--- src/rtl/seg_7_func.sv ---
// seg_7_func: registered 4-bit to 7-segment decoder (digits 0-9, hex A-F).
// Priority is lamp_test > blank > decode of {A,B,C,D}, with a one-cycle latency.
// seg_7 is {a,b,c,d,e,f,g}; by default a 1 lights a segment.
// Optional macro SEG7_ACTIVE_LOW_EN inverts every output value, including the
// reset value, for common-anode displays.
module seg_7_func (
    input  logic       clk,
    input  logic       rst_n,
    input  logic       A,
    input  logic       B,
    input  logic       C,
    input  logic       D,
    input  logic       blank,
    input  logic       lamp_test,
    output logic [6:0] seg_7
);

`ifdef SEG7_ACTIVE_LOW_EN
    localparam logic [6:0] PolMask = 7'h7F;
`else
    localparam logic [6:0] PolMask = 7'h00;
`endif

    logic [3:0] nibble;
    logic [6:0] glyph;
    logic [6:0] seg_d;
    logic [6:0] seg_q;

    assign nibble = {A, B, C, D};

    // Glyph lookup in active-high form; every code is defined.
    always_comb begin
        glyph = 7'h00;
        unique case (nibble)
            4'h0: glyph = 7'h7E;
            4'h1: glyph = 7'h30;
            4'h2: glyph = 7'h6D;
            4'h3: glyph = 7'h79;
            4'h4: glyph = 7'h33;
            4'h5: glyph = 7'h5B;
            4'h6: glyph = 7'h5F;
            4'h7: glyph = 7'h70;
            4'h8: glyph = 7'h7F;
            4'h9: glyph = 7'h7B;
            4'hA: glyph = 7'h77;
            4'hB: glyph = 7'h1F;
            4'hC: glyph = 7'h4E;
            4'hD: glyph = 7'h3D;
            4'hE: glyph = 7'h4F;
            4'hF: glyph = 7'h47;
            default: glyph = 7'h00;
        endcase
    end

    // Apply the overrides, then the output polarity, before the register.
    always_comb begin
        seg_d = glyph;
        if (lamp_test) begin
            seg_d = 7'h7F;
        end else if (blank) begin
            seg_d = 7'h00;
        end
        seg_d = seg_d ^ PolMask;
    end

    // Output register; reset clears the display (all segments off).
    always_ff @(posedge clk or negedge rst_n) begin
        if (!rst_n) begin
            seg_q <= PolMask;
        end else begin
            seg_q <= seg_d;
        end
    end

    assign seg_7 = seg_q;

endmodule

--- config.mk ---
export PLATFORM = asap7
export DESIGN_NAME = seg_7_func
export DESIGN_NICKNAME = d
export VERILOG_FILES = /design/src/rtl/seg_7_func.sv
export SDC_FILE = /design/constraint.sdc
export NUM_CORES = 1
export LEC_CHECK = 0
export ABC_AREA = 1
export BUFFER_PORTS_ARGS = -buffer_cell BUFx3_ASAP7_75t_R
export CORE_AREA = 1 1 5.1 5.3
export CORNER = TC
export DETAILED_ROUTE_END_ITERATION = 8
export DIE_AREA = 0 0 6.1 6.3
export GPL_ROUTABILITY_DRIVEN = 0
export HOLD_SLACK_MARGIN = 15.0
export PLACE_DENSITY = 0.77
export REMOVE_ABC_BUFFERS = 1
export SLEW_MARGIN = 20
export SYNTH_ARGS = -nofsm -noshare
export SYNTH_HDL_FRONTEND = slang
export SYNTH_SLANG_ARGS = --single-unit
export TNS_END_PERCENT = 1
--- constraint.sdc ---
# times in ps, capacitances in fF
create_clock -name clk -period 226 [get_ports clk]
set_input_delay 45.2 -clock clk [delete_from_list [all_inputs] [get_ports clk]]
set_output_delay 45.2 -clock clk [all_outputs]
set_load 2 [all_outputs]
==> results of run 1 <==
## where the power goes
group          leakage [nW]  internal (mW)  switching (mW)  total, mW
clock                 0.273         0.0178          0.0124     0.0302
sequential             1.34         0.0342        0.000707     0.0349
combinational          5.37         0.0142          0.0203     0.0345
## through the flow
step	area [um2]	utilization
after floorplan	8.12	-
after global placement	10.2	0.623
after detailed placement	10.2	0.623
after CTS	10.6	0.645
after global routing	10.7	0.650
final	10.7	0.650
## cells by family (layout without fill, tap and decap cells)
kind of cell	after synthesis	after routing	synth area share
compound gates	21	21	0.261
xor+xnor	1	1	0.0201
buf+inv	18	34	0.194
flops	7	7	0.304
other cells	1	7	0.00502
simple gates	18	18	0.216
## worst paths after layout
path / end / cells after the start / startpoint
worst max-delay path: seg_7[1] / 2 / seg_7[1]
min in group asynchronous: seg_7[2] / 3 / rst_n
worst min-delay path: seg_7[6] / 2 / blank
max in group asynchronous: seg_7[6] / 3 / rst_n
## layout make-up
class,instances,area (um2),area share
repair buffers,16,1.37,0.129
clock buffers,4,0.292,0.0274
multi-input cells,40,4.33,0.406
flip-flops and latches,7,2.65,0.249
inverters,14,0.831,0.0780
tie cells,7,0.306,0.0287
well taps,30,0.875,0.0821
## critical path, stage by stage (launching register included)
cell and delay, ps:
DFFASRHQNx1 55, INVx1 11, BUFx3 19
## cells in the mapped netlist, drive strengths merged
| library cell | n | share of area |
|---|---|---|
| AND2 | 1 | 0.010 |
| AND4 | 1 | 0.012 |
| AO21 | 7 | 0.074 |
| AOI21 | 6 | 0.080 |
| BUF | 4 | 0.099 |
| DFFASRHQN | 7 | 0.30 |
| INV | 14 | 0.095 |
| NAND2 | 11 | 0.14 |
| NOR2 | 4 | 0.040 |
| OAI21 | 8 | 0.11 |
| OR3 | 1 | 0.010 |
| TIEHI | 1 | 0.0050 |
| XOR2 | 1 | 0.020 |
## metal layers
layer  vias to the layer above  GRT usage
M1                         238          -
M2                         284     0.0693
M3                          28     0.0814
M4                           6     0.0252
M5                           0     0.0316
M6                           0          0
M7                           -          0
==> results.yml, run 1 <==
status:
  status: "finished clean"
sta:
  final_max_slew_viol_count: 0
  fin_crit_ps: 167
  finalCritPeriodShare: 0.740
  grt_setup_unrepaired: "false"
  setup_viol: 0
  finalSetupTns_ps: 0
  max-slew-margin-rel: 0.783
  setup_ws_ps: 58.7
  hold_violations: 0
  holdWs_ps: 23.0
  fmax_mhz: 5980
  worstMarginPinSlew_ps: 69.4
placed_design:
  dpl.hpwl_um: 100
  place_ws_ps: 38.5
  io_buffers: 14
  place_inst: 112
critical_path:
  path_class: "reg2out"
  cp-start-kind: "flop"
  cp.arrival_ps: 122
  end_kind: "output port"
  worst-path-max-fanout: 1
  required_ps: 181
die:
  ios: 15
  die_w_um: 6.10
  core_area_um2: 16.4
  row_count: 15
  start_util: 0.532
  die_area_um2: 38.4
  die_h_um: 6.30
route:
  wl_m2_um: 30
  via_per_inst: 4.71
  wl_um: 110
  wl_m3_um: 56
  dr.first_iter.drc_count: 4
  vias: 556
  wl_per_cell_um: 0.932
  drtAntennaViolNets: 0
  topRoutingLayerUsed: "M5"
  drt_pre_antenna_iters: 2
  drc: 0
  wl_m4_um: 17
synthesis:
  synth-warning-count: 1
  synth-seq-area-share: 0.304
  yosysUniqueCellTypes: 19
  post_synth_inst_count: 66
  synth-seq-cells: 7
  avgSynthCellArea_um2: 0.132
  syn_area_um2: 8.72
global_routing:
  grt_pass1_wl_um: 204
  overflow: 0
  grt_pass1_vias: 538
  track_usage: 0.0420
  grt_start_max_net_pins: 10
power_and_ir_drop:
  p_leak_nw: 6.98
  ir_drop_uv: 2590
  power.density_nw_per_um2: 9340
  power_uw: 99.5
clocking:
  postCtsSetupBuffers: 0
  htree_num_levels: 1
  cts_max_path_buffers: 2
  cts-root-buf: "BUFx2"
  numCtsBuffers: 3
  clk_pin_slew_ps: 14
  cts_tree: "done"
  postCtsHoldBufs: 1
  cts_resized: 0
  cts_num_sinks: 7
cells_and_area:
  layout_common_cells: "14 x BUFx3, 10 x INVx1, 8 x OAI21x1"
  largest_reg_flops: 7
  drive_gt1_frac: 0.364
  diodes: 0
  final_cells: 118
  fillCellCount: 89
  area_growth_pct: 22.2
  final_common_cell: "BUFx3"
  fin_nets: 97
hold_path:
  min_path_type: "in2reg"
job:
  max_cap_violations: 0
No activity file was read; power rests on OpenSTA's default activity.
==> inputs of run 2 (changes only) <==
--- a/config.mk
+++ b/config.mk
@@ -5,7 +5,7 @@
 export SDC_FILE = /design/constraint.sdc
 export NUM_CORES = 1
 export LEC_CHECK = 0
-export ABC_AREA = 1
+export ABC_AREA = 0
 export BUFFER_PORTS_ARGS = -buffer_cell BUFx3_ASAP7_75t_R
 export CORE_AREA = 1 1 5.1 5.3
 export CORNER = TC
@@ -13,7 +13,7 @@
 export DIE_AREA = 0 0 6.1 6.3
 export GPL_ROUTABILITY_DRIVEN = 0
 export HOLD_SLACK_MARGIN = 15.0
-export PLACE_DENSITY = 0.77
+export PLACE_DENSITY = 0.69
 export REMOVE_ABC_BUFFERS = 1
 export SLEW_MARGIN = 20
 export SYNTH_ARGS = -nofsm -noshare
==> constraint.sdc (replaced) <==
# times in ps, capacitances in fF
create_clock -name clk -period 170 [get_ports clk]
set_input_delay 34 -clock clk [delete_from_list [all_inputs] [get_ports clk]]
set_output_delay 34 -clock clk [all_outputs]
set_load 2 [all_outputs]
==> run 2 against run 1 <==
Compared with the run above:
- first-iteration DRC count grew 25%
- highest routed layer unchanged
- via count shrank 0.90%
- largest power group unchanged
- power grew 32%
- synthesized cell count shrank 1.5%
- non-clock buffer count grew 7
- largest cell class unchanged
- setup slack lost 45 ps
- synthesized area shrank 14%
==> results.yml, run 2 <==
status:
  status: "finished clean"
critical_path:
  end_kind: "output port"
  cp.arrival_ps: 122
  cp-start-kind: "flop"
  path_class: "reg2out"
  cpPeakStageDelay_ps: 56
  crit_chain: "INVx1 > BUFx3"
  required_ps: 136
  slowest_stage: "DFFASRHQNx1"
  worst-path-max-fanout: 1
hold_path:
  min_path_cells: 2
  hold_end: "seg_7[3]"
  min_from: "lamp_test"
  min_path_type: "in2reg"
die:
  die_h_um: 6.30
  die_area_um2: 38.4
  die_w_um: 6.10
  ios: 15
  core_area_um2: 16.4
  row_count: 15
  start_util: 0.460
cells_and_area:
  fin_nets: 103
  diodes: 0
  area_growth_pct: 41.8
  final_common_cell: "BUFx3"
  fillCellCount: 109
  drive_gt1_frac: 0.426
  layout_common_cells: "19 x BUFx3, 12 x INVx1, 12 x AO21x1"
  largest_reg_flops: 7
  final_cell_area_um2: 10.7
route:
  vias: 551
  via_per_inst: 4.44
  drt_pre_antenna_iters: 2
  drc: 0
  drtAntennaViolNets: 0
  dr.first_iter.drc_count: 5
  wl_um: 110
  wl_per_cell_um: 0.887
synthesis:
  syn_area_um2: 7.54
  yosysTopAreaCell: "DFFASRHQNx1"
  synth_top_area_share: 0.352
  yosysUniqueCellTypes: 18
  synth-seq-cells: 7
  post_synth_inst_count: 65
  synth_common_cells: "12 x AO21x1, 12 x INVx1, 7 x DFFASRHQNx1"
  synth_flop_cell: "DFFASRHQNx1"
  avgSynthCellArea_um2: 0.116
  synth_area_leaders: "DFFASRHQNx1 35%, AO21x1 14%, INVx1 7.0%"
  synthArstFlopShare: 1.00
  synth-seq-area-share: 0.352
  synth-warning-count: 1
placed_design:
  dpl_cell_area_um2: 10.2
  dpl.hpwl_um: 105
  io_buffers: 14
clocking:
  htree_num_levels: 1
  numCtsBuffers: 3
  cts-root-buf: "BUFx2"
  cts_max_path_buffers: 2
  postCtsSetupBuffers: 0
  cts_num_sinks: 7
  cts_tree: "done"
  clk_pin_slew_ps: 14
job:
  max_cap_violations: 0
global_routing:
  grt_start_max_net_pins: 11
  grt_pass1_wl_um: 202
  overflow: 0
  grt_pass1_vias: 540
  track_usage: 0.0416
sta:
  finalCritPeriodShare: 0.920
  fin_crit_ps: 156
  hold_violations: 0
  worstMarginPinSlew_ps: 40.3
  max-slew-margin-rel: 0.874
  final_max_slew_viol_count: 0
  fmax_mhz: 6390
  finalSetupTns_ps: 0
  setup_viol: 0
  grt_setup_unrepaired: "false"
power_and_ir_drop:
  p_switching_uw: 37.9
  p_int_uw: 93.7
  power.density_nw_per_um2: 12300
  p_seq_frac: 0.353
  switching_share: 0.288
  ir_drop_uv: 3170
  clockPowerShare: 0.303
  p_leak_nw: 7.66
  share_comb_of_total_power: 0.344
run 2: repair_timing:
action / 4_1_cts / 5_1_grt
gates resized for setup: 0 / 0
endpoints found under the hold margin: 7 / 0
hold buffers: 2 / 0
run 2: per-stage QoR:
stage	setup slack [ps]	instances	power (mW)	utilization	hold slack [ps]
6_report	13.6	124	0.132	0.652	21.0
3_3_place_gp	1.04	118	0.0919	0.625	28.8
3_5_place_dp	1.58	118	0.0923	0.625	29.0
2_1_floorplan	25.8	67	0.0707	-	12.8
4_1_cts	11.4	124	0.133	0.652	21.0
5_1_grt	6.53	124	0.137	0.652	20.0
run 2: per-layer routing:
layer	GRT usage	up-vias	routed length (um)
M1	-	256	-
M2	0.0589	267	31
M3	0.0895	23	61
M4	0.0229	5	12
M5	0.0316	0	4
M6	0	0	0
M7	0	-	0
run 2: area by class of cell:
class                   count  area, um2  share of cell area
repair buffers             23       2.10               0.196
flip-flops and latches      7       2.65               0.248
clock buffers               4      0.292              0.0273
well taps                  30      0.875              0.0819
inverters                  12      0.525              0.0491
tie cells                   7      0.306              0.0286
multi-input cells          41       3.94               0.368
run 2: how the worst max path moves through the flow:
stage,from,to,slack [ps]
after floorplan,D,seg_7[1],26
after global placement,B,seg_7[3],1
after detailed placement,B,seg_7[3],2
after CTS,seg_7[6],seg_7[6],11
after global routing,seg_7[2],seg_7[2],7
final,seg_7[2],seg_7[2],14
run 2: power groups by stage:
stage	sequential [mW]	combinational, mW	clock, mW
after global placement	0.0473	0.0447	0
after global routing	0.0466	0.0477	0.0426
after CTS	0.0465	0.0457	0.0403
final	0.0465	0.0453	0.0399
after detailed placement	0.0474	0.0449	0
after floorplan	0.0472	0.0235	0
run 2: cell families after synthesis:
| kind of cell | synth area share |
|---|---|
| AND/OR/NAND/NOR | 0.267 |
| buffers and inverters | 0.120 |
| other | 0.00580 |
| adder cells (fa/ha/maj) | 0.0174 |
| XOR/XNOR | 0.0426 |
| AO/OA/AOI/OAI | 0.195 |
| flip-flops | 0.352 |
run 2: worst max-delay path, delay by kind of cell, from the launching register on:
kind / cells / cell delay, ps
buffers and inverters: 2 / 30
flip-flops: 1 / 56
==> inputs of run 3 (changes only) <==
--- a/config.mk
+++ b/config.mk
@@ -14,6 +14,7 @@
 export GPL_ROUTABILITY_DRIVEN = 0
 export HOLD_SLACK_MARGIN = 15.0
 export PLACE_DENSITY = 0.69
+export RECOVER_POWER = 25
 export REMOVE_ABC_BUFFERS = 1
 export SLEW_MARGIN = 20
 export SYNTH_ARGS = -nofsm -noshare
==> run 3 against run 2 <==
Compared with the run above:
- combinational power hardly changed
- hold slack stayed put
- highest routed layer unchanged
- global-route usage stayed put
- power is 0.11% lower
==> results.yml, run 3 (synthesized netlist as in run 2, its figures left out) <==
status:
  status: "finished clean"
placed_design:
  dpl_cell_area_um2: 10.2
  dpl.hpwl_um: 105
  place_ws_ps: 1.58
  io_buffers: 14
  place_inst: 118
sta:
  setup_ws_ps: 13.5
  finalSetupTns_ps: 0
  finalCritPeriodShare: 0.921
  max-slew-margin-rel: 0.874
  fmax_mhz: 6390
  worstMarginPinSlew_ps: 40.3
  holdWs_ps: 21.0
  hold_violations: 0
  grt_setup_unrepaired: "false"
  setup_viol: 0
  fin_crit_ps: 157
  final_max_slew_viol_count: 0
global_routing:
  track_usage: 0.0416
  grt_pass1_vias: 540
  grt_pass1_wl_um: 202
  grt_start_max_net_pins: 11
  overflow: 0
route:
  topRoutingLayerUsed: "M5"
  drtAntennaViolNets: 0
  wl_m3_um: 62
  wl_m2_um: 31
  via_per_inst: 4.48
  wl_per_cell_um: 0.895
  drt_pre_antenna_iters: 2
  drc: 0
  vias: 555
  wl_um: 111
  wl_m4_um: 12
  dr.first_iter.drc_count: 5
cells_and_area:
  layout_common_cells: "18 x BUFx3, 12 x INVx1, 12 x AO21x1"
  area_growth_pct: 41.6
  fin_nets: 103
  utilization: 0.651
  diodes: 0
  final_cell_area_um2: 10.7
  final_cells: 124
  drive_gt1_frac: 0.426
  final_common_cell: "BUFx3"
  largest_reg_flops: 7
die:
  core_area_um2: 16.4
  row_count: 15
  die_area_um2: 38.4
  die_w_um: 6.10
  die_h_um: 6.30
  ios: 15
  start_util: 0.460
clocking:
  cts-root-buf: "BUFx2"
  htree_num_levels: 1
  clk_pin_slew_ps: 14
  cts_resized: 0
  cts_max_path_buffers: 2
  postCtsSetupBuffers: 0
  cts_num_sinks: 7
  postCtsHoldBufs: 2
  numCtsBuffers: 3
  cts_tree: "done"
critical_path:
  path_class: "reg2out"
  required_ps: 136
  end_kind: "output port"
  worst-path-max-fanout: 1
  cp-start-kind: "flop"
  cp.arrival_ps: 123
power_and_ir_drop:
  ir_drop_uv: 3170
  p_leak_nw: 7.62
  power_uw: 132
  power.density_nw_per_um2: 12300
hold_path:
  min_path_type: "in2reg"
job:
  max_cap_violations: 0
## run 3: changes by cell type in the layout (fill, tap and decap cells not counted)
cell | previous run | this run
BUFx2 | 6 | 7
BUFx3 | 19 | 18
## run 3: final cells by class
type | instances | area [um2]
sequential | 7 | 2.65
tap | 30 | 0.875
multi-input combinational | 41 | 3.94
timing repair buffer | 23 | 2.08
clock buffer | 4 | 0.292
fill | 110 | 5.73
tie | 7 | 0.306
inverter | 12 | 0.525
## run 3: layer usage
metal | GRT usage | vias to the layer above
M2 | 0.0589 | 271
M1 | - | 256
M4 | 0.0229 | 5
M6 | 0 | 0
M3 | 0.0895 | 23
M7 | 0 | -
M5 | 0.0316 | 0
## run 3: where the power goes
| group | internal, mW | switching [mW] |
|---|---|---|
| combinational | 0.0245 | 0.0207 |
| sequential | 0.0455 | 0.000977 |
| clock | 0.0236 | 0.0163 |
| total | 0.0936 | 0.0379 |
## run 3: worst max-delay path: stages, from the launching register on
cell	delay (ps)
DFFASRHQNx1	56
INVx1	11
BUFx3	19
## run 3: worst paths after layout
check,endpoint,cells past startpoint,slack (ps),start
max,seg_7[2],2,13,seg_7[2]
min in group asynchronous,seg_7[5],3,23,rst_n
min,seg_7[3],2,21,lamp_test
max in group asynchronous,seg_7[6],3,132,rst_n
